The PDK used here is ASAP7 with modified .lib files: the timing, capacitance and power values were changed, while the .lef, .gds and wire RC files are unchanged. All results below are for the modified .lib, and differ from what the original PDK gives.

[src/rtl/rs_shared_addsub.sv]
// rs_shared_addsub
//   NCH requesters time-share one WIDTH-bit add/subtract datapath. A
//   round-robin arbiter grants at most one channel per cycle. The granted
//   operands are registered in stage 1. Stage 2 computes the result and
//   writes it into that channel's result register, together with a
//   one-cycle completion strobe.
//
//   Optional feature macro: RS_SATURATE_EN
//     defined   -> saturating arithmetic. An add that overflows yields all
//                  ones and a subtract that borrows yields zero. res_flag
//                  marks that a clamp occurred.
//     undefined -> modular arithmetic. res_flag is the raw carry (add) or
//                  borrow (sub).
//
// Parameters
//   WIDTH  operand/result width (>= 2)
//   NCH    number of channels (2..16)
// Ports
//   clk        rising-edge clock
//   rst_n      asynchronous active-low reset
//   req_valid  [NCH]        channel has an operation pending
//   req_ready  [NCH]        channel granted this cycle (combinational)
//   op_a       [NCH*WIDTH]  operand A, channel i at [i*WIDTH +: WIDTH]
//   op_b       [NCH*WIDTH]  operand B, same packing
//   op_sub     [NCH]        1 = A-B, 0 = A+B
//   res_valid  [NCH]        one-cycle strobe, channel result updated
//   res_data   [NCH*WIDTH]  registered result per channel
//   res_flag   [NCH]        carry/borrow (or clamp) of the last result
module rs_shared_addsub #(
  parameter int WIDTH = 8,
  parameter int NCH   = 4
) (
  input  logic                 clk,
  input  logic                 rst_n,
  input  logic [NCH-1:0]       req_valid,
  output logic [NCH-1:0]       req_ready,
  input  logic [NCH*WIDTH-1:0] op_a,
  input  logic [NCH*WIDTH-1:0] op_b,
  input  logic [NCH-1:0]       op_sub,
  output logic [NCH-1:0]       res_valid,
  output logic [NCH*WIDTH-1:0] res_data,
  output logic [NCH-1:0]       res_flag
);

  localparam int PW = (NCH > 1) ? $clog2(NCH) : 1;

  // Raw add/sub in WIDTH+1 bits; returns {flag, result}. Subtraction is
  // A + ~B + 1, so a missing carry out of the top bit means a borrow.
  function automatic logic [WIDTH:0] addsub_fn(input logic [WIDTH-1:0] a,
                                               input logic [WIDTH-1:0] b,
                                               input logic             sub);
    logic [WIDTH:0] raw;
    logic           flag;
    raw  = {1'b0, a} + {1'b0, (sub ? ~b : b)} + {{WIDTH{1'b0}}, sub};
    flag = sub ? ~raw[WIDTH] : raw[WIDTH];
    return {flag, raw[WIDTH-1:0]};
  endfunction

  // Clamp on carry/borrow: overflow goes to all ones, underflow goes to zero.
  function automatic logic [WIDTH:0] sat_fn(input logic [WIDTH:0] r,
                                            input logic           sub);
`ifdef RS_SATURATE_EN
    if (r[WIDTH])
      return {1'b1, (sub ? {WIDTH{1'b0}} : {WIDTH{1'b1}})};
    else
      return r;
`else
    if (sub) return r;   // wrap arithmetic: pass through unchanged
    else     return r;
`endif
  endfunction

  logic [PW-1:0]    ptr;
  logic [PW-1:0]    gidx;
  logic             found;

  logic             vld_p1;
  logic [PW-1:0]    id_p1;
  logic [WIDTH-1:0] a_p1;
  logic [WIDTH-1:0] b_p1;
  logic             sub_p1;
  logic [WIDTH:0]   res_p1;

  // Arbitration: the first valid channel at or after ptr, wrapping.
  always_comb begin
    int idx;
    found     = 1'b0;
    gidx      = '0;
    req_ready = '0;
    for (int k = 0; k < NCH; k++) begin
      idx = int'(ptr) + k;
      if (idx >= NCH) idx = idx - NCH;
      if (!found && req_valid[idx]) begin
        found = 1'b1;
        gidx  = idx[PW-1:0];
      end
    end
    if (found) req_ready[gidx] = 1'b1;
  end

  // ---- stage 0 -> stage 1: accept and register operands ----
  always_ff @(posedge clk or negedge rst_n) begin
    if (!rst_n) begin
      ptr    <= '0;
      vld_p1 <= 1'b0;
    end else begin
      vld_p1 <= found;
      if (found)
        ptr <= (gidx == PW'(NCH - 1)) ? '0 : gidx + PW'(1);
    end
  end

  always_ff @(posedge clk) begin
    if (found) begin
      id_p1  <= gidx;
      a_p1   <= op_a[int'(gidx)*WIDTH +: WIDTH];
      b_p1   <= op_b[int'(gidx)*WIDTH +: WIDTH];
      sub_p1 <= op_sub[gidx];
    end
  end

  assign res_p1 = sat_fn(addsub_fn(a_p1, b_p1, sub_p1), sub_p1);

  // ---- stage 1 -> stage 2: per-channel result registers ----
  always_ff @(posedge clk or negedge rst_n) begin
    if (!rst_n) begin
      res_valid <= '0;
      res_data  <= '0;
      res_flag  <= '0;
    end else begin
      res_valid <= '0;
      if (vld_p1) begin
        res_valid[id_p1]                       <= 1'b1;
        res_flag[id_p1]                        <= res_p1[WIDTH];
        res_data[int'(id_p1)*WIDTH +: WIDTH]   <= res_p1[WIDTH-1:0];
      end
    end
  end

endmodule

[config.mk]
export PLATFORM = asap7
export DESIGN_NAME = rs_shared_addsub
export DESIGN_NICKNAME = d
export VERILOG_FILES = /design/src/rtl/rs_shared_addsub.sv
export SDC_FILE = /design/constraint.sdc
export NUM_CORES = 1
export LEC_CHECK = 0
export BUFFER_PORTS_ARGS = -buffer_cell BUFx2_ASAP7_75t_R
export CORE_MARGIN = 1
export CORE_UTILIZATION = 55
export CORNER = TC
export CTS_CLUSTER_SIZE = 25
export DETAILED_ROUTE_END_ITERATION = 10
export PLACE_DENSITY = 0.82
export SKIP_LAST_GASP = 1
export SLEW_MARGIN = 20
export SYNTH_ARGS = -nofsm -noshare
export SYNTH_HDL_FRONTEND = slang
export SYNTH_SLANG_ARGS = --single-unit
export TC_NLDM_LIB_FILES = /design/modified/asap7sc7p5t_AO_RVT_TT_nldm_211120.lib /design/modified/asap7sc7p5t_INVBUF_RVT_TT_nldm_220122.lib /design/modified/asap7sc7p5t_OA_RVT_TT_nldm_211120.lib /design/modified/asap7sc7p5t_SIMPLE_RVT_TT_nldm_211120.lib /design/modified/asap7sc7p5t_SEQ_RVT_TT_nldm_220123.lib
[constraint.sdc]
# times in ps, capacitances in fF
create_clock -name clk -period 870 [get_ports clk]
set_input_delay 130.5 -clock clk [delete_from_list [all_inputs] [get_ports clk]]
set_output_delay 130.5 -clock clk [all_outputs]
set_load 5 [all_outputs]
[asap7_excerpts/config.mk]
# Excerpt of asap7/config.mk
# The design's config.mk overrides what is set with ?=.
export DONT_USE_CELLS          = *x1p*_ASAP7* *xp*_ASAP7*
export DONT_USE_CELLS          += SDF* ICG*
export IO_PLACER_H             ?= M4
export IO_PLACER_V             ?= M5
export MIN_ROUTING_LAYER       ?= M2
export MIN_CLK_ROUTING_LAYER   ?= M4
export MAX_ROUTING_LAYER       ?= M7
[asap7_excerpts/tech.lef]
# Excerpt of asap7/lef/asap7_tech_1x_201209.lef
LAYER M2
  TYPE ROUTING ;
  DIRECTION HORIZONTAL ;
  WIDTH 0.018 ;
  PITCH 0.045 0.036 ;
END M2
LAYER M3
  TYPE ROUTING ;
  DIRECTION VERTICAL ;
  PITCH 0.036 ;
  WIDTH 0.018 ;
END M3
LAYER M4
  TYPE ROUTING ;
  DIRECTION HORIZONTAL ;
  PITCH 0.048 ;
  WIDTH 0.024 ;
END M4
LAYER M5
  TYPE ROUTING ;
  DIRECTION VERTICAL ;
  PITCH 0.048 ;
  WIDTH 0.024 ;
END M5
LAYER M6
  TYPE ROUTING ;
  DIRECTION HORIZONTAL ;
  PITCH 0.064 ;
  WIDTH 0.032 ;
END M6
LAYER M7
  TYPE ROUTING ;
  DIRECTION VERTICAL ;
  PITCH 0.064 ;
  WIDTH 0.032 ;
  TYPE ROUTING ;
  DIRECTION VERTICAL ;
END M7
# Excerpt of asap7/lef/asap7sc7p5t_28_R_1x_220121a.lef
SITE asap7sc7p5t
  CLASS CORE ;
  SIZE 0.054 BY 0.270 ;
END asap7sc7p5t
[asap7_excerpts/setRC.tcl]
# Excerpt of asap7/setRC.tcl
# Resistance in kohm and capacitance in fF, per um of wire. Final timing uses extracted values instead.
set_layer_rc -layer M2 -resistance 4.62311E-02 -capacitance 1.84542E-01
set_layer_rc -layer M3 -resistance 3.63251E-02 -capacitance 1.53955E-01
set_layer_rc -layer M4 -resistance 2.03083E-02 -capacitance 1.89434E-01
set_layer_rc -layer M5 -resistance 1.93005E-02 -capacitance 1.71593E-01
set_layer_rc -layer M6 -resistance 1.18619E-02 -capacitance 1.76146E-01
set_layer_rc -layer M7 -resistance 1.25311E-02 -capacitance 1.47030E-01
set_wire_rc -signal -resistance 3.23151E-02 -capacitance 1.73323E-01
set_wire_rc -clock -resistance 5.13971E-02 -capacitance 1.44549E-01
[asap7_excerpts/modified/cells.lib]
/* modified .lib (not the original values) */
/* Excerpt of the modified library that the flow read. Cells: for some kinds of gate, the type with
   the most instances after synthesis of run 1. It also covers part of the worst setup path after
   layout of run 1. Some of that path's arcs have their delay table, with only the index points near
   the path's slews and loads. Of an arc's conditions, only those that set its delay on the path are
   kept. Further tables are examples, with their first few index points only. All files have the
   units and conditions of the first. Everything else is left out. */
/* /design/modified/asap7sc7p5t_AO_RVT_TT_nldm_211120.lib (modified) */
library (asap7sc7p5t_AO_RVT_TT_nldm_211120) {
  delay_model : table_lookup;
  capacitive_load_unit (1,ff);
  leakage_power_unit : "1pW";
  time_unit : "1ps";
  voltage_unit : "1V";
  nom_voltage : 0.7;
  lu_table_template (delay_template_7x7_x1) {
    variable_1 : input_net_transition;
    variable_2 : total_output_net_capacitance;
  }
  power_lut_template (power_template_7x7_x1) {
    variable_1 : input_transition_time;
    variable_2 : total_output_net_capacitance;
  }
  cell (AO21x1_ASAP7_75t_R) {
    area : 0.08748;
    leakage_power () {
      value : 105.56;
    }
    pin (Y) {
      direction : output;
      function : "(A1 * A2) + (B)";
      internal_power () {
        related_pin : "B";
        when : "(!A1 * !A2)";
        rise_power (power_template_7x7_x1) {
          index_1 ("5, 10, 20");
          index_2 ("0.72, 1.44, 2.88");
          values ( \
            "0.110168, 0.114587, 0.118205", \
            "0.105634, 0.109803, 0.113554", \
            "0.101191, 0.104705, 0.109438" \
          );
        }
      }
    }
    pin (A1) {
      direction : input;
      capacitance : 0.583826;
      rise_capacitance : 0.583826;
      fall_capacitance : 0.574853;
    }
    pin (A2) {
      direction : input;
      capacitance : 0.598521;
      rise_capacitance : 0.598521;
      fall_capacitance : 0.59809;
    }
    pin (B) {
      direction : input;
      capacitance : 0.599274;
      rise_capacitance : 0.592735;
      fall_capacitance : 0.599274;
    }
  }
  cell (AOI221x1_ASAP7_75t_R) {
    area : 0.20412;
    pin (Y) {
      direction : output;
      function : "(!A1 * !B1 * !C) + (!A1 * !B2 * !C) + (!A2 * !B1 * !C) + (!A2 * !B2 * !C)";
      timing () {
        related_pin : "C";
        timing_sense : negative_unate;
        timing_type : combinational;
        when : "(A1 * !A2 * B1 * !B2)";
        cell_rise (delay_template_7x7_x1) {
          index_1 ("10, 20, 40");
          index_2 ("0.72, 1.44");
          values ( \
            "26.3368, 34.4956", \
            "32.0526, 40.0991", \
            "40.6748, 50.6958" \
          );
        }
      }
    }
    pin (A1) {
      direction : input;
      capacitance : 0.926391;
      rise_capacitance : 0.908848;
      fall_capacitance : 0.926391;
    }
    pin (A2) {
      direction : input;
      capacitance : 0.877235;
      rise_capacitance : 0.868126;
      fall_capacitance : 0.877235;
    }
    pin (B1) {
      direction : input;
      capacitance : 0.926058;
      rise_capacitance : 0.912994;
      fall_capacitance : 0.926058;
    }
    pin (B2) {
      direction : input;
      capacitance : 0.88316;
      rise_capacitance : 0.876645;
      fall_capacitance : 0.88316;
    }
    pin (C) {
      direction : input;
      capacitance : 0.912717;
      rise_capacitance : 0.912717;
      fall_capacitance : 0.911944;
    }
  }
}
/* /design/modified/asap7sc7p5t_INVBUF_RVT_TT_nldm_220122.lib (modified) */
library (asap7sc7p5t_INVBUF_RVT_TT_nldm_211120) {
  lu_table_template (delay_template_7x7_x1) {
    variable_1 : input_net_transition;
    variable_2 : total_output_net_capacitance;
  }
  cell (BUFx2_ASAP7_75t_R) {
    area : 0.0729;
    leakage_power () {
      value : 95.4982;
    }
    pin (Y) {
      direction : output;
      function : "A";
      timing () {
        related_pin : "A";
        timing_sense : positive_unate;
        timing_type : combinational;
        cell_fall (delay_template_7x7_x1) {
          index_1 ("80, 160");
          index_2 ("2.88, 5.76");
          values ( \
            "51.4791, 58.202", \
            "66.7978, 74.0077" \
          );
        }
      }
    }
    pin (A) {
      direction : input;
      capacitance : 0.566336;
      rise_capacitance : 0.566336;
      fall_capacitance : 0.566284;
    }
  }
  cell (INVx1_ASAP7_75t_R) {
    area : 0.04374;
    leakage_power () {
      value : 40.927;
    }
    pin (Y) {
      direction : output;
      function : "!A";
    }
    pin (A) {
      direction : input;
      capacitance : 0.52074;
      rise_capacitance : 0.52074;
      fall_capacitance : 0.520503;
    }
  }
  cell (INVx4_ASAP7_75t_R) {
    area : 0.08748;
    pin (Y) {
      direction : output;
      function : "!A";
      timing () {
        related_pin : "A";
        timing_sense : negative_unate;
        timing_type : combinational;
        cell_fall (delay_template_7x7_x1) {
          index_1 ("20, 40, 80, 160");
          index_2 ("2.88, 5.76");
          values ( \
            "17.4374, 23.51", \
            "22.8377, 31.329", \
            "29.7301, 41.4832", \
            "38.3776, 54.4624" \
          );
        }
      }
    }
    pin (A) {
      direction : input;
      capacitance : 1.96262;
      rise_capacitance : 1.96232;
      fall_capacitance : 1.96262;
    }
  }
}
/* /design/modified/asap7sc7p5t_OA_RVT_TT_nldm_211120.lib (modified) */
library (asap7sc7p5t_OA_RVT_TT_nldm_211120) {
  lu_table_template (delay_template_7x7_x1) {
    variable_1 : input_net_transition;
    variable_2 : total_output_net_capacitance;
  }
  cell (OA211x2_ASAP7_75t_R) {
    area : 0.11664;
    pin (Y) {
      direction : output;
      function : "(A1 * B * C) + (A2 * B * C)";
      timing () {
        related_pin : "C";
        timing_sense : positive_unate;
        timing_type : combinational;
        when : "(A1 * !A2 * B)";
        cell_fall (delay_template_7x7_x1) {
          index_1 ("40, 80");
          index_2 ("5.76, 11.52, 23.04");
          values ( \
            "110.225, 130.369, 166.455", \
            "136.533, 156.814, 192.908" \
          );
        }
      }
    }
    pin (A1) {
      direction : input;
      capacitance : 0.483211;
      rise_capacitance : 0.478292;
      fall_capacitance : 0.483211;
    }
    pin (A2) {
      direction : input;
      capacitance : 0.511739;
      rise_capacitance : 0.511484;
      fall_capacitance : 0.511739;
    }
    pin (B) {
      direction : input;
      capacitance : 0.389874;
      rise_capacitance : 0.389874;
      fall_capacitance : 0.383674;
    }
    pin (C) {
      direction : input;
      capacitance : 0.400409;
      rise_capacitance : 0.400409;
      fall_capacitance : 0.391897;
    }
  }
  cell (OA21x2_ASAP7_75t_R) {
    area : 0.10206;
    leakage_power () {
      value : 145.814;
    }
    pin (Y) {
      direction : output;
      function : "(A1 * B) + (A2 * B)";
    }
    pin (A1) {
      direction : input;
      capacitance : 0.549137;
      rise_capacitance : 0.541674;
      fall_capacitance : 0.549137;
    }
    pin (A2) {
      direction : input;
      capacitance : 0.579042;
      rise_capacitance : 0.578085;
      fall_capacitance : 0.579042;
    }
    pin (B) {
      direction : input;
      capacitance : 0.566927;
      rise_capacitance : 0.566927;
      fall_capacitance : 0.55946;
    }
  }
}
/* /design/modified/asap7sc7p5t_SIMPLE_RVT_TT_nldm_211120.lib (modified) */
library (asap7sc7p5t_SIMPLE_RVT_TT_nldm_211120) {
  lu_table_template (delay_template_7x7_x1) {
    variable_1 : input_net_transition;
    variable_2 : total_output_net_capacitance;
  }
  power_lut_template (power_template_7x7_x1) {
    variable_1 : input_transition_time;
    variable_2 : total_output_net_capacitance;
  }
  cell (AND2x2_ASAP7_75t_R) {
    area : 0.08748;
    leakage_power () {
      value : 121.327;
    }
    pin (Y) {
      direction : output;
      function : "(A * B)";
      timing () {
        related_pin : "A";
        timing_sense : positive_unate;
        timing_type : combinational;
        cell_rise (delay_template_7x7_x1) {
          index_1 ("5, 10, 20");
          index_2 ("1.44, 2.88");
          values ( \
            "28.0589, 33.2329", \
            "29.8079, 34.9664", \
            "33.1414, 38.291" \
          );
        }
      }
    }
    pin (A) {
      direction : input;
      capacitance : 0.570325;
      rise_capacitance : 0.570325;
      fall_capacitance : 0.554722;
    }
    pin (B) {
      direction : input;
      capacitance : 0.62106;
      rise_capacitance : 0.620709;
      fall_capacitance : 0.62106;
    }
  }
  cell (MAJx2_ASAP7_75t_R) {
    area : 0.13122;
    leakage_power () {
      value : 143.548;
    }
    pin (Y) {
      direction : output;
      function : "(A * B) + (A * C) + (B * C)";
      timing () {
        related_pin : "A";
        timing_sense : positive_unate;
        timing_type : combinational;
        cell_rise (delay_template_7x7_x1) {
          index_1 ("5, 10, 20");
          index_2 ("1.44, 2.88");
          values ( \
            "25.7317, 30.2977", \
            "27.4833, 32.0402", \
            "31.3242, 35.8633" \
          );
        }
      }
    }
    pin (A) {
      direction : input;
      capacitance : 0.549809;
      rise_capacitance : 0.549474;
      fall_capacitance : 0.549809;
    }
    pin (B) {
      direction : input;
      capacitance : 1.03749;
      rise_capacitance : 1.02927;
      fall_capacitance : 1.03749;
    }
    pin (C) {
      direction : input;
      capacitance : 0.882289;
      rise_capacitance : 0.882289;
      fall_capacitance : 0.881524;
    }
  }
  cell (NAND2x1_ASAP7_75t_R) {
    area : 0.08748;
    leakage_power () {
      value : 87.5861;
    }
    pin (Y) {
      direction : output;
      function : "(!A) + (!B)";
      timing () {
        related_pin : "A";
        timing_sense : negative_unate;
        timing_type : combinational;
        cell_rise (delay_template_7x7_x1) {
          index_1 ("5, 10, 20");
          index_2 ("0.72, 1.44");
          values ( \
            "18.2637, 23.4807", \
            "21.2828, 26.671", \
            "27.7212, 33.0079" \
          );
        }
      }
      internal_power () {
        related_pin : "B";
        rise_power (power_template_7x7_x1) {
          index_1 ("5, 10, 20");
          index_2 ("0.72, 1.44");
          values ( \
            "0.234613, 0.243946", \
            "0.225383, 0.232695", \
            "0.216252, 0.221816" \
          );
        }
      }
    }
    pin (A) {
      direction : input;
      capacitance : 1.24763;
      rise_capacitance : 1.24763;
      fall_capacitance : 1.202;
    }
    pin (B) {
      direction : input;
      capacitance : 1.24782;
      rise_capacitance : 1.24594;
      fall_capacitance : 1.24782;
    }
  }
  cell (NOR2x1_ASAP7_75t_R) {
    area : 0.08748;
    leakage_power () {
      value : 89.4485;
    }
    pin (Y) {
      direction : output;
      function : "(!A * !B)";
      timing () {
        related_pin : "A";
        timing_sense : negative_unate;
        timing_type : combinational;
        cell_rise (delay_template_7x7_x1) {
          index_1 ("5, 10, 20");
          index_2 ("0.72, 1.44, 2.88");
          values ( \
            "13.9592, 18.179, 26.4922", \
            "16.2207, 20.4739, 28.8302", \
            "19.8113, 24.544, 32.9452" \
          );
        }
      }
    }
    pin (A) {
      direction : input;
      capacitance : 0.981333;
      rise_capacitance : 0.944468;
      fall_capacitance : 0.981333;
    }
    pin (B) {
      direction : input;
      capacitance : 0.996836;
      rise_capacitance : 0.996836;
      fall_capacitance : 0.994416;
    }
  }
  cell (OR2x2_ASAP7_75t_R) {
    area : 0.08748;
    leakage_power () {
      value : 160.699;
    }
    pin (Y) {
      direction : output;
      function : "(A) + (B)";
      timing () {
        related_pin : "A";
        timing_sense : positive_unate;
        timing_type : combinational;
        cell_rise (delay_template_7x7_x1) {
          index_1 ("5, 10");
          index_2 ("1.44, 2.88");
          values ( \
            "28.5959, 33.8101", \
            "31.3225, 36.5613" \
          );
        }
      }
    }
    pin (A) {
      direction : input;
      capacitance : 0.532053;
      rise_capacitance : 0.520231;
      fall_capacitance : 0.532053;
    }
    pin (B) {
      direction : input;
      capacitance : 0.546802;
      rise_capacitance : 0.546802;
      fall_capacitance : 0.545537;
    }
  }
  cell (TIEHIx1_ASAP7_75t_R) {
    area : 0.04374;
    leakage_power () {
      value : 0.832991;
    }
    pin (H) {
      direction : output;
      function : "1";
    }
  }
  cell (XNOR2x2_ASAP7_75t_R) {
    area : 0.16038;
    leakage_power () {
      value : 182.133;
    }
    pin (Y) {
      direction : output;
      function : "(A * B) + (!A * !B)";
      timing () {
        related_pin : "A";
        timing_sense : positive_unate;
        timing_type : combinational;
        when : "B";
        cell_rise (delay_template_7x7_x1) {
          index_1 ("5, 10, 20");
          index_2 ("1.44, 2.88, 5.76");
          values ( \
            "35.0802, 41.0005, 51.1676", \
            "36.9299, 42.8494, 53.0184", \
            "40.5313, 46.4312, 56.5624" \
          );
        }
      }
    }
    pin (A) {
      direction : input;
      capacitance : 0.953202;
      rise_capacitance : 0.949025;
      fall_capacitance : 0.953202;
    }
    pin (B) {
      direction : input;
      capacitance : 0.921541;
      rise_capacitance : 0.921541;
      fall_capacitance : 0.819055;
    }
  }
}
/* /design/modified/asap7sc7p5t_SEQ_RVT_TT_nldm_220123.lib (modified) */
library (asap7sc7p5t_SEQ_RVT_TT_nldm_220123) {
  lu_table_template (delay_template_7x7) {
    variable_1 : input_net_transition;
    variable_2 : total_output_net_capacitance;
  }
  power_lut_template (passive_power_template_7x1) {
    variable_1 : input_transition_time;
  }
  cell (DFFASRHQNx1_ASAP7_75t_R) {
    area : 0.37908;
    leakage_power () {
      value : 248.157;
    }
    pin (QN) {
      direction : output;
      function : "IQN";
      timing () {
        related_pin : "CLK";
        timing_sense : non_unate;
        timing_type : rising_edge;
        cell_rise (delay_template_7x7) {
          index_1 ("10, 20, 40");
          index_2 ("2.88, 5.76");
          values ( \
            "90.7533, 109.94", \
            "95.3277, 114.508", \
            "102.908, 122.094" \
          );
        }
      }
    }
    pin (CLK) {
      direction : input;
      capacitance : 0.41198;
      rise_capacitance : 0.41198;
      fall_capacitance : 0.410375;
      internal_power () {
        when : "(!D * !RESETN * !SETN * !QN)";
        rise_power (passive_power_template_7x1) {
          index_1 ("5, 10, 20");
          values ( \
            "0.288375, 0.285237, 0.279966" \
          );
        }
      }
    }
    pin (D) {
      direction : input;
      capacitance : 0.499894;
      rise_capacitance : 0.499894;
      fall_capacitance : 0.497292;
    }
    pin (RESETN) {
      direction : input;
      capacitance : 0.658413;
      rise_capacitance : 0.658413;
      fall_capacitance : 0.656218;
    }
    pin (SETN) {
      direction : input;
      capacitance : 0.960711;
      rise_capacitance : 0.958744;
      fall_capacitance : 0.960711;
    }
    ff (IQN,IQNN) {
      clear : "!SETN";
      clocked_on : "CLK";
      next_state : "!D";
      preset : "!RESETN";
    }
  }
}
The following results are with the modified .lib, not the original.
; Yosys cells after proc, flatten, opt, wreduce, memory -nomap -nowiden
; Index checks and enable logic that the tools add are counted.
[word_totals]
ff_bits = 62
[op_classes]
mux = 37
magnitude_cmp = 12
n_bitwise = 2
reduce_logical = 8
shift = 4
n_eq_ne = 1
addsub = 11
[ops]
columns = operator, n
row1 = $lt A32 B4 Y1 const B, 4
row2 = $mux W32, 4
row3 = $shiftx A32 B6 Y8, 2
row4 = $neg A5 Y33, 1
row5 = $shift A8 B33 Y32 const A, 1
row6 = $shiftx A8 B33 Y32, 1
row7 = $bwmux W32, 1
row8 = $mux W1, 16
row9 = $sub A3 B3 Y4 const B, 3
row10 = $bmux W1 S2, 5
row11 = $mux W2, 5
row12 = $add A8 B8 Y9, 1
row13 = $add A9 B1 Y9, 1
row14 = $ge A3 B3 Y1 const B, 3
row15 = $mux W4, 2
row16 = $mux W8, 1
row17 = $not A8 Y8, 1
row18 = $add A2 B2 Y3 const B, 2
row19 = $lt A2 B3 Y1 const B, 2
row20 = $logic_and A1 B1 Y1, 5
row21 = $bwmux W4, 1
row22 = $demux W1 S2, 2
row23 = $ge A2 B1 Y1 const B, 2
row24 = $sub A2 B3 Y4 const B, 1
row25 = other kinds (6), 8

; Logic depth before layout (Yosys ltp)
; Gate-level depths: netlist of run 1.
[depth]
depth_word = 20
depth_mapped = 11

; Worst setup path after synthesis of run 1
; Ideal clock, no wire load.
[synth_path]
path_type = register to register
from = reg sub_p1
to = reg res_flag[0]
setup_slack_ps = 187.5
stages_incl_launch_ff = 11
period_less_slack_ps = 682.5
arrival_ps = 644.5
t_required_ps = 832.0
setup_time_ps = 38.0
path_cell_list = DFFHQNx1 -> BUFx2 -> BUFx2 -> NAND2x1 -> OAI21x1 -> FAx1 -> NOR2x1 -> MAJx2 -> AO221x1 -> AOI211x1 -> OA31x2
[synth_via]
elab_chain_cells = 6
[synth_rtl]
columns = item, line
row1 = from (decl), 81  ; logic sub_p1;
row2 = from (signal assigned), 118  ; sub_p1 <= op_sub[gidx];
row3 = $mux W8, 54  ; raw = {1'b0, a} + {1'b0, (sub ? ~b : b)} + {{WIDTH{1'b0}}, sub};
row4 = $add A8 B8 Y9, 54
row5 = $add A9 B1 Y9, 54
row6 = $not A1 Y1, 55  ; flag = sub ? ~raw[WIDTH] : raw[WIDTH];
row7 = $mux W1 *, 55
row8 = $bwmux W4 *, 134  ; res_flag[id_p1] <= res_p1[WIDTH];
row9 = "to (signal, indexed assignment)", 134
row10 = to (decl), 42  ; output logic [NCH-1:0] res_flag
; Mark *: on every way between the ends. The rest lies on a longest branch, timed or not.
; A chain may end at the register's enable or synchronous reset.

; Worst setup path in the final report of run 1
[layout_path]
from = reg ptr[1]
to = out req_ready[2]
[layout_via]
elab_chain_cells = 20
word_cells_on_any_way = 47
classes_between = 7 x add/sub / 6 x order compare / 27 x mux / 7 x reduce/logical
[layout_rtl]
columns = item, line
row1 = from (decl), 73  ; logic [PW-1:0] ptr;
row2 = from (signal assigned), 109  ; ptr <= (gidx == PW'(NCH - 1)) ? '0 : gidx + PW'(1);
row3 = "parallel branches: the longest is 19 deep, another holds $sub A3 B3 Y4", --
row4 = $mux W4 *, 98  ; if (found) req_ready[gidx] = 1'b1;
row5 = to (decl), 36  ; output logic [NCH-1:0] req_ready,
; Every way passes the cells marked *. The select of a mux whose other input is x is not followed.

; The excerpt's cells in the synthesized netlist of run 1
[synth_cells_by_type]
columns = lib_cell, n, area_um2
row1 = INVx1, 62, 2.712
row2 = NAND2x1, 46, 4.024
row3 = DFFASRHQNx1, 43, 16.300
row4 = AO21x1, 42, 3.674
row5 = OA21x2, 34, 3.470
row6 = BUFx2, 25, 1.822
row7 = OA211x2, 23, 2.683
row8 = AND2x2, 22, 1.925
row9 = XNOR2x2, 15, 2.406
row10 = OR2x2, 14, 1.225
row11 = NOR2x1, 6, 0.525
row12 = MAJx2, 5, 0.656
row13 = AOI221x1, 3, 0.612
row14 = INVx4, 1, 0.087
row15 = TIEHIx1, 1, 0.044
row16 = types not in the excerpt (21), 104, 19.202
row17 = total, 446, 61.367

; Cell delays on the worst setup path of the routed design of run 1
; Loads are pin plus wire capacitance. Wire resistance can move a delay away from a plain table lookup.
[layout_launch]
path_type = register to output
launch_clock_arrival_ps = 78.6
[layout_arcs]
columns = lib_cell, pins, edges, input_wire_delay_ps, input_transition_ps, fanout, output_load_fF, cell_delay_ps
row1 = DFFASRHQNx1, CLK->QN, rise->rise, 0.0, 37.1, 3, 4.76, 114.0
row2 = INVx4, A->Y, rise->fall, 0.6, 78.3, 3, 2.91, 29.5
row3 = AOI221x1, C->Y, fall->rise, 0.2, 35.4, 1, 0.81, 39.9
row4 = BUFx3, A->Y, rise->rise, 0.1, 50.1, 19, 11.73, 50.5
row5 = OAI21x1, A2->Y, rise->fall, 1.8, 49.4, 1, 0.82, 28.1
row6 = BUFx3, A->Y, fall->fall, 0.1, 44.3, 19, 13.19, 52.5
row7 = OA211x2, C->Y, fall->fall, 1.6, 44.1, 19, 12.24, 134.0
row8 = BUFx2, A->Y, fall->fall, 0.4, 97.9, 1, 5.32, 60.4
[layout_capture]
arrival_ps = 592.9
t_required_ps = 739.5
setup_slack_ps = 146.6

The following results are with the modified .lib, not the original.
==> metrics.csv, run 1 <==
metric,value,unit
Final min period,723,ps
CTS tree,built,
fmax,1.38,GHz
via count,4529,
# rows,38,
Main synth FF type,DFFASRHQNx1,
GPL Wtd Cong,0.563,
Final Max Slew Viols,0,
Pleak,43.0,nW
Die Width,12.6,µm
CTS root buf,BUFx2,
Boundary Pins,118,
HPWL after DPL,955,µm
post-route antenna net violation count,0,
CP required,740,ps
"Seq/Total Area, Yosys",35.6,%
final period utilization,83.2,%
final wirelength,1190,µm
Crit path arrival time,593,ps
sequential share of power,26.1,%
Post-Syn Instances,446,
Yosys warnings,1,
worst vdd ir,4.49,mV
vias in the first global route,4395,
wire length of the first global-routing pass,2020,µm
status,"finished, final reports clean",
Starting Density,56.8,%
antenna cells,0,
Final Skew,7.02,ps
clock sinks,62,
die footprint,158,µm²
Sw Ratio,45.4,%
M4 WL,173,µm
# resized after CTS,0,
endpoints failing hold,0,
largest net degree at the start of global routing,44,
cts hold-fix bufs,0,
"FF+latch count, synth",62,
total grt overflow,0,
residual DRC count,0,
DR WL/cell,1.75,µm
die height,12.6,µm
Mean Syn Cell Area,0.138,µm²
Max Root-Sink Buffers,2,
1st-iter DRT viols,116,
most frequent cells in the layout,"BUFx2 (126), INVx1 (62), NAND2x1 (46)",
M2 Routed Length,436,µm
share of cells above drive strength 1,50.2,%
"Clk Latency, worst-skew pair",79,ps
# fillers,557,
ys async rst share,69.4,%
Worst Tran Pin Value,209,ps
number of max-cap violations,0,
Vias/cell,6.66,
Worst Setup End Kind,output pin,
Critical Path Fanout Max,19,
TNS Setup,0,ps
Int Power,0.000433,W
WL M3,549,µm
CTS buffer count,9,
drt pass-1 iters,3,
GR Util All Layers,9.42,%
clock share of power,6.4,%
class of the most critical setup path,reg2out,
RSZ-0062 raised after global routing,no,
Synth cell types,36,
nets@finish,674,
clk slew on worst S/H paths,37,ps
Startpoint Class,register,
"commonest non-fill, non-tap cell in the layout",BUFx2,
Area growth syn-to-layout,20.6,%
Psw,0.000360,W
post-CTS setup buffer count,0,
Clock H-tree levels,3,
combinational share of power,67.6,%
synthesized area,61.4,µm²
worst hold path class,in2async,
total power draw,0.000794,W
CORE AREA,108,µm²
PortBufs,117,
Slew HR,34.7,%
Final Setup Violations,0,
Power Dens Cells,10700,nW/µm²
-- critical path, cell delays in order, from the launching register on --
cell and delay, ps:
DFFASRHQNx1 114, INVx4 29, AOI221x1 40, BUFx3 50, OAI21x1 28, BUFx3 53, OA211x2 134, BUFx2 60
-- logic make-up (layout without fill, tap and decap cells) --
logic type / Yosys count / in the layout / share of synthesized area, %
other cells: 1 / 43 / 0.0713
flops: 62 / 62 / 35.6
compound gates: 156 / 156 / 33.0
xor+xnor: 20 / 20 / 5.23
simple gates: 110 / 110 / 16.3
fa+ha+maj: 6 / 6 / 1.40
buf+inv: 91 / 207 / 8.34
-- final cells by class --
cell class                 instances  area (µm²)  area share, %
inverter                          63        2.80           3.78
tap                               76        2.22           2.99
multi-input combinational        292        34.4           46.4
sequential                        62        21.8           29.5
clock buffer                      12        1.09           1.48
tie                               43        1.88           2.54
timing repair buffer             128        9.49           12.8
clock inverter                     4       0.321          0.433
-- metal layers --
| layer | global-route usage (%) | part of all wire (%) |
|---|---|---|
| M7 | 0 | 0 |
| M6 | 0 | 0 |
| M5 | 2.62 | 2.4 |
| M4 | 5.99 | 15 |
| M3 | 18.1 | 46 |
| M2 | 19.7 | 37 |
-- final timing paths --
path	slack, ps	to	cells after the start	start
setup / recovery	147	req_ready[2]	7	ptr[1]$_DFFE_PN0P_
hold / removal	73	res_data[6]$_DFFE_PN0P_	1	rst_n
setup reg to reg	189	res_flag[2]$_DFFE_PN0P_	8	b_p1[0]$_DFFE_PP_
hold reg to reg	88	id_p1[1]$_DFFE_PP_	1	id_p1[1]$_DFFE_PP_
max in group asynchronous	745	res_data[8]$_DFFE_PN0P_	1	rst_n
min in group clk	88	id_p1[1]$_DFFE_PP_	1	id_p1[1]$_DFFE_PP_
-- registers in the layout, indices dropped and copies added, names as in the netlist --
name / cells
id_p1: 2
vld_p1: 1
res_valid: 4
res_data: 32
res_flag: 4
a_p1: 8
b_p1: 8
sub_p1: 1
ptr: 2
-- metrics by stage --
step / setup slack (ps) / area, µm² / utilization [%] / std cells / hold WS, ps
floorplan: 188 / 63.2 / - / 488 / 85.7
global placement: 207 / 72.4 / 67.0 / 662 / 88.8
detailed placement: 195 / 72.4 / 67.0 / 662 / 91.5
CTS: 141 / 73.8 / 68.3 / 678 / 73.5
global route: 114 / 74.0 / 68.5 / 680 / 71.0
finish: 147 / 74.0 / 68.5 / 680 / 72.8
-- power groups by stage --
stage	clock [W]	sequential, W	combinational [W]
detailed placement	0	0.000211	0.000536
global placement	0	0.000210	0.000528
floorplan	0	0.000199	0.000478
finish	0.0000507	0.000207	0.000536
global route	0.0000540	0.000210	0.000561
CTS	0.0000513	0.000207	0.000536
-- cell usage after synthesis (2+ instances only) --
master	number	share of area (%)
INVx1	62	4.4
NAND2x1	46	6.6
DFFASRHQNx1	43	27
AO21x1	42	6.0
OA21x2	34	5.7
BUFx2	25	3.0
OA211x2	23	4.4
AND2x2	22	3.1
DFFHQNx1	19	9.0
AO222x2	17	4.8
XNOR2x2	15	3.9
OR2x2	14	2.0
OA31x2	13	4.6
AO211x2	9	3.4
OR3x1	7	1.0
NOR2x1	6	0.86
AOI21x1	5	0.95
MAJx2	5	1.1
OAI21x1	5	0.95
XOR2x2	5	1.3
AND3x1	4	0.57
AND4x1	4	0.67
OR5x1	4	0.76
AOI221x1	3	1.0
AO221x1	2	0.48
NOR3x1	2	0.52
(Power assumes the default switching activity.)
==> inputs of run 2 (changes only) <==
==> constraint.sdc (replaced) <==
# times in ps, capacitances in fF
create_clock -name clk -period 720 [get_ports clk]
set_input_delay 108 -clock clk [delete_from_list [all_inputs] [get_ports clk]]
set_output_delay 108 -clock clk [all_outputs]
set_load 5 [all_outputs]
The following results are with the modified .lib, not the original.
==> run 2 against run 1 <==
Net effect:
- worst hold slack worse by 23 ps
- combinational power is 21% higher
- die area stayed put
- register-to-register slack worse by 130 ps
- sequential share of layout area hardly changed
- cell area hardly changed
- cell count is 0.15% lower
- critical endpoint unchanged
==> metrics.csv, run 2 (synthesis gave the netlist of run 1 again) <==
metric,value,unit,change
nets@finish,674,,unchanged
PortBufs,117,,unchanged
Critical Path Fanout Max,19,,unchanged
grt M4 use,6.41,%,was 5.99%
Boundary Pins,118,,unchanged
WL M3,546,µm,was 549 µm
Crit path arrival time,561,ps,was 593 ps
Starting Density,56.8,%,unchanged
die height,12.6,µm,unchanged
biggest regs,"res_data (32), a_p1 (8), b_p1 (8)",,unchanged
Final min period,669,ps,
Final Skew,6.28,ps,was 7.02 ps
share of cells above drive strength 1,50.1,%,was 50.2%
worst hold path class,in2async,,unchanged
Max Root-Sink Buffers,2,,unchanged
sequential share of power,26.0,%,was 26.1%
GPL Wtd Cong,0.565,,was 0.563
drt pass-1 iters,4,,was 3
DR WL/cell,1.74,µm,was 1.75 µm
vias in the first global route,4341,,was 4395
Worst Setup End Kind,output pin,,unchanged
Biggest register,res_data,,unchanged
Slew HR,32.7,%,was 34.7%
die footprint,158,µm²,unchanged
Worst Tran Pin Value,215,ps,was 209 ps
largest net degree at the start of global routing,44,,unchanged
critical-path cell list,"INVx4, AOI221x1, BUFx3, OAI21x1, OA211x2, BUFx2",,"was INVx4, AOI221x1, BUFx3, OAI21x1, BUFx3, OA211x2, BUFx2"
clk slew on worst S/H paths,35,ps,was 37 ps
Area growth syn-to-layout,20.5,%,was 20.6%
M2 Usage GRT,19.3,%,was 19.7%
Power Dens Cells,13000,nW/µm²,was 10700 nW/µm²
final design utilization,68.4,%,was 68.5%
combinational share of power,67.7,%,was 67.6%
total grt overflow,0,,unchanged
Final Setup Violations,0,,unchanged
# rows,38,,unchanged
CP required,612,ps,was 740 ps
M4 WL,169,µm,was 173 µm
"Largest stage delay, worst path",141,ps,was 134 ps
RSZ-0062 raised after global routing,no,,unchanged
CP max stage cell,OA211x2,,unchanged
Sw Ratio,45.2,%,was 45.4%
TNS Setup,0,ps,unchanged
CTS buffer count,9,,unchanged
GR Util All Layers,9.20,%,was 9.42%
M2 Routed Length,437,µm,was 436 µm
"commonest non-fill, non-tap cell in the layout",BUFx2,,unchanged
most frequent cells in the layout,"BUFx2 (126), INVx1 (62), NAND2x1 (46)",,unchanged
M3 Track Usage GR,17.2,%,was 18.1%
class of the most critical setup path,reg2out,,unchanged
Die Width,12.6,µm,unchanged
CTS root buf,BUFx2,,unchanged
Psw,0.000433,W,was 0.000360 W
# resized after CTS,0,,unchanged
residual DRC count,0,,unchanged
post-CTS setup buffer count,0,,unchanged
gr busiest metal,M2,,unchanged
cts hold-fix bufs,0,,unchanged
Vias/cell,6.64,,was 6.66
CTS tree,built,,unchanged
Final Max Slew Viols,0,,unchanged
Int Power,0.000525,W,was 0.000433 W
Pleak,42.9,nW,was 43.0 nW
worst vdd ir,5.23,mV,was 4.49 mV
"Clk Latency, worst-skew pair",78,ps,was 79 ps
clock share of power,6.3,%,was 6.4%
clock sinks,62,,unchanged
1st-iter DRT viols,87,,was 116
post-route antenna net violation count,0,,unchanged
fmax,1.49,GHz,
"delay-heaviest family, CP",compound AO/OA/AOI/OAI gates,,unchanged
final wirelength,1180,µm,was 1190 µm
HPWL after DPL,946,µm,was 955 µm
via count,4508,,was 4529
# fillers,591,,was 557
endpoints failing hold,0,,unchanged
crit path buf inv count,3,,was 4
Startpoint Class,register,,unchanged
Largest register FFs,32,,unchanged
final period utilization,92.9,%,
CORE AREA,108,µm²,unchanged
antenna cells,0,,unchanged
status,"finished, final reports clean",,unchanged
number of max-cap violations,0,,unchanged
Clock H-tree levels,3,,unchanged
wire length of the first global-routing pass,1950,µm,was 2020 µm
## run 2: cell count changes in the layout (fill, tap and decap cells not counted), sizes merged
cell	previous run	this run
BUF	140	141
INV	67	65
## run 2: worst register-to-register path, stage by stage, from the launching register on
cell and delay, ps:
DFFHQNx1 115, NAND2x1 64, OAI21x1 44, FAx1 63, NOR2x1 41, MAJx2 43, AO221x1 87, AOI211x1 84
OA31x2 93
## run 2: worst paths after layout
path / cells after the start / end / slack [ps] / from
max reg2reg: 8 / res_flag[2]$_DFFE_PN0P_ / 59 / b_p1[0]$_DFFE_PP_
max in group asynchronous: 1 / res_data[18]$_DFFE_PN0P_ / 616 / rst_n
min in group clk: 3 / vld_p1$_DFF_PN0_ / 86 / req_valid[2]
max: 6 / req_ready[2] / 51 / ptr[1]$_DFFE_PN0P_
min: 1 / res_data[6]$_DFFE_PN0P_ / 49 / rst_n
min reg2reg: 1 / id_p1[1]$_DFFE_PP_ / 90 / id_p1[1]$_DFFE_PP_
## run 2: cell type report
class,count,area [µm²],area share [%]
tap,76,2.22,3.00
timing repair buffer,128,9.49,12.8
sequential,62,21.8,29.5
clock inverter,2,0.146,0.197
clock buffer,13,1.21,1.64
inverter,63,2.80,3.79
tie,43,1.88,2.54
multi-input combinational,292,34.4,46.5
## run 2: metal layers
layer,up-vias,share of wire (%)
M2,2394,37
M4,32,14
M1,1816,-
M5,0,2.3
M7,-,0
M3,266,46
M6,0,0
## run 2: per-stage QoR
stage               hold WS (ps)  total power (W)  setup WS, ps  instance area [µm²]  std cells
floorplan                   79.2         0.000819          37.5                 63.2        488
global placement            89.2         0.000894          80.3                 72.6        664
detailed placement          91.4         0.000903          61.9                 72.6        664
CTS                         52.2         0.000961          46.1                 73.9        679
global route                48.1         0.000995          18.6                 73.9        679
finish                      49.3         0.000958          51.0                 73.9        679
## run 2: power by group through the flow
stage                     Combinational, W   Clock, W  Sequential [W]
after detailed placement          0.000649          0        0.000254
after floorplan                   0.000578          0        0.000241
after CTS                         0.000650  0.0000613        0.000250
after global placement            0.000641          0        0.000253
after global routing              0.000677  0.0000649        0.000253
final                             0.000648  0.0000606        0.000249
==> inputs of run 3 (changes only) <==
--- a/config.mk
+++ b/config.mk
@@ -11,7 +11,7 @@
 export CORNER = TC
 export CTS_CLUSTER_SIZE = 25
 export DETAILED_ROUTE_END_ITERATION = 10
-export PLACE_DENSITY = 0.82
+export PLACE_DENSITY = 0.93
 export SKIP_LAST_GASP = 1
 export SLEW_MARGIN = 20
 export SYNTH_ARGS = -nofsm -noshare
The following results are with the modified .lib, not the original.
==> run 3 against run 2 <==
Net effect:
- fmax shrank 3.2%
- core utilization grew 0.42 points
- sequential share of layout area shrank 0.18 points
- clock power shrank 2%
- worst hold slack gained 1.4 ps
- cell count grew 0.88%
- worst setup slack lost 22 ps
- highest routed layer unchanged
- die area is the same
- critical path depth is the same
- global-route usage grew 0.22 points
- via count grew 2.8%
==> metrics.csv, run 3 (synthesis gave the netlist of run 1 again) <==
metric,value,unit,change
status,"finished, final reports clean",,unchanged
nets@finish,679,,was 674
Final Max Slew Viols,0,,unchanged
crit path launch,ptr[1]$_DFFE_PN0P_,,unchanged
critical-path cell list,"INVx4, AOI221x1, BUFx3, OA21x2, OA211x2, BUFx2",,"was INVx4, AOI221x1, BUFx3, OAI21x1, OA211x2, BUFx2"
final wirelength,1230,µm,was 1180 µm
Starting Density,56.8,%,unchanged
Biggest register,res_data,,unchanged
Area growth syn-to-layout,21.2,%,was 20.5%
grt M4 use,5.77,%,was 6.41%
Die Width,12.6,µm,unchanged
die footprint,158,µm²,unchanged
drt pass-1 iters,3,,was 4
DP Cell Count,662,,was 664
"Largest stage delay, worst path",114,ps,was 141 ps
Startpoint Class,register,,unchanged
vias in the first global route,4301,,was 4341
CTS tree,built,,unchanged
gr busiest metal,M2,,unchanged
CTS buffer count,9,,unchanged
Boundary Pins,118,,unchanged
Power Dens Cells,13000,nW/µm²,about the same
largest net degree at the start of global routing,44,,unchanged
fmax,1.45,GHz,was 1.49 GHz
TNS Setup,0,ps,unchanged
antenna cells,0,,unchanged
Critical Path Fanout Max,18,,was 19
Crit path arrival time,583,ps,was 561 ps
Final Setup Violations,0,,unchanged
residual DRC count,0,,unchanged
final period utilization,96.0,%,was 92.9%
GR Util All Layers,9.42,%,was 9.20%
CTS root buf,BUFx2,,unchanged
CORE AREA,108,µm²,unchanged
Final Non-Filler Cells,685,,was 679
Final Skew,8.12,ps,was 6.28 ps
endpoints failing hold,0,,unchanged
1st-iter DRT viols,128,,was 87
GPL Wtd Cong,0.570,,was 0.565
via count,4632,,was 4508
Final min period,691,ps,was 669 ps
CP required,612,ps,about the same
total grt overflow,0,,unchanged
Clock H-tree levels,3,,unchanged
worst hold path class,in2async,,unchanged
"commonest non-fill, non-tap cell in the layout",BUFx2,,unchanged
wire length of the first global-routing pass,2010,µm,was 1950 µm
# rows,38,,unchanged
die height,12.6,µm,unchanged
Worst Tran Pin Value,246,ps,was 215 ps
Slew HR,23.1,%,was 32.7%
Vias/cell,6.76,,was 6.64
M2 Usage GRT,19.3,%,about the same
clock sinks,62,,unchanged
final design utilization,68.9,%,was 68.4%
M3 Track Usage GR,18.6,%,was 17.2%
Pleak,43.5,nW,was 42.9 nW
HPWL after DPL,992,µm,was 946 µm
most frequent cells in the layout,"BUFx2 (126), INVx1 (63), NAND2x1 (46)",,"was BUFx2 (126), INVx1 (62), NAND2x1 (46)"
Max Root-Sink Buffers,2,,unchanged
biggest regs,"res_data (32), a_p1 (8), b_p1 (8)",,unchanged
CP max stage cell,DFFASRHQNx1,,was OA211x2
number of max-cap violations,0,,unchanged
Largest register FFs,32,,unchanged
worst r2r src,sub_p1$_DFFE_PP_,,was b_p1[0]$_DFFE_PP_
DR WL/cell,1.79,µm,was 1.74 µm
# resized after CTS,0,,unchanged
"Clk Latency, worst-skew pair",81,ps,was 78 ps
clk slew on worst S/H paths,36,ps,was 35 ps
Worst Setup End Kind,output pin,,unchanged
worst vdd ir,5.14,mV,was 5.23 mV
post-route antenna net violation count,0,,unchanged
PortBufs,117,,unchanged
class of the most critical setup path,reg2out,,unchanged
RSZ-0062 raised after global routing,no,,unchanged
share of cells above drive strength 1,50.4,%,was 50.1%
-- run 3: metrics by stage --
stage               setup WS, ps  hold slack, ps  total power [W]  cell area [µm²]
floorplan                   37.5            79.2         0.000819             63.2
global placement            71.1            89.7         0.000891             72.4
detailed placement          48.0            92.6         0.000907             72.4
CTS                         4.11            49.3         0.000963             73.8
global route                5.38            45.7          0.00100             74.4
finish                      28.8            50.8         0.000968             74.4
-- run 3: worst paths after layout --
kind	end	slack, ps	depth (start not counted)
worst max-delay path	req_ready[3]	29	6
worst min-delay path	res_data[6]$_DFFE_PN0P_	51	1
worst max register to register	res_flag[2]$_DFFE_PN0P_	38	8
worst min register to register	id_p1[1]$_DFFE_PP_	90	1
max in group asynchronous	res_data[16]$_DFFE_PN0P_	618	1
min in group clk	vld_p1$_DFF_PN0_	80	3
-- run 3: power breakdown --
part	internal, W	leakage [nW]	switching [W]
clock network	0.0000242	1.09	0.0000354
logic	0.000301	32.1	0.000355
registers	0.000200	10.4	0.0000514
-- run 3: worst max-delay path: cells and delay by family (launching register included) --
family,cells,cell delay [ps]
AO/OA/AOI/OAI,3,234
buffers and inverters,3,152
flip-flops,1,114
-- run 3: cell type report --
cell class	count	area, µm²
clock buffer	11	0.977
clock inverter	5	0.394
fill	537	33.6
inverter	63	2.80
multi-input combinational	292	34.4
sequential	62	21.8
tap	76	2.22
tie	43	1.88
timing repair buffer	133	9.93
-- run 3: layer usage --
metal  vias up  wire length, µm
M1        1827                -
M2        2479              433
M3         291              596
M4          35              172
M5           0               25
M6           0                0
M7           -                0
-- run 3: repair_timing --
action / 4_1_cts / 5_1_grt
setup buffers: 0 / 7
hold buffers: 0 / 0
setup endpoints to repair: 0 / 1
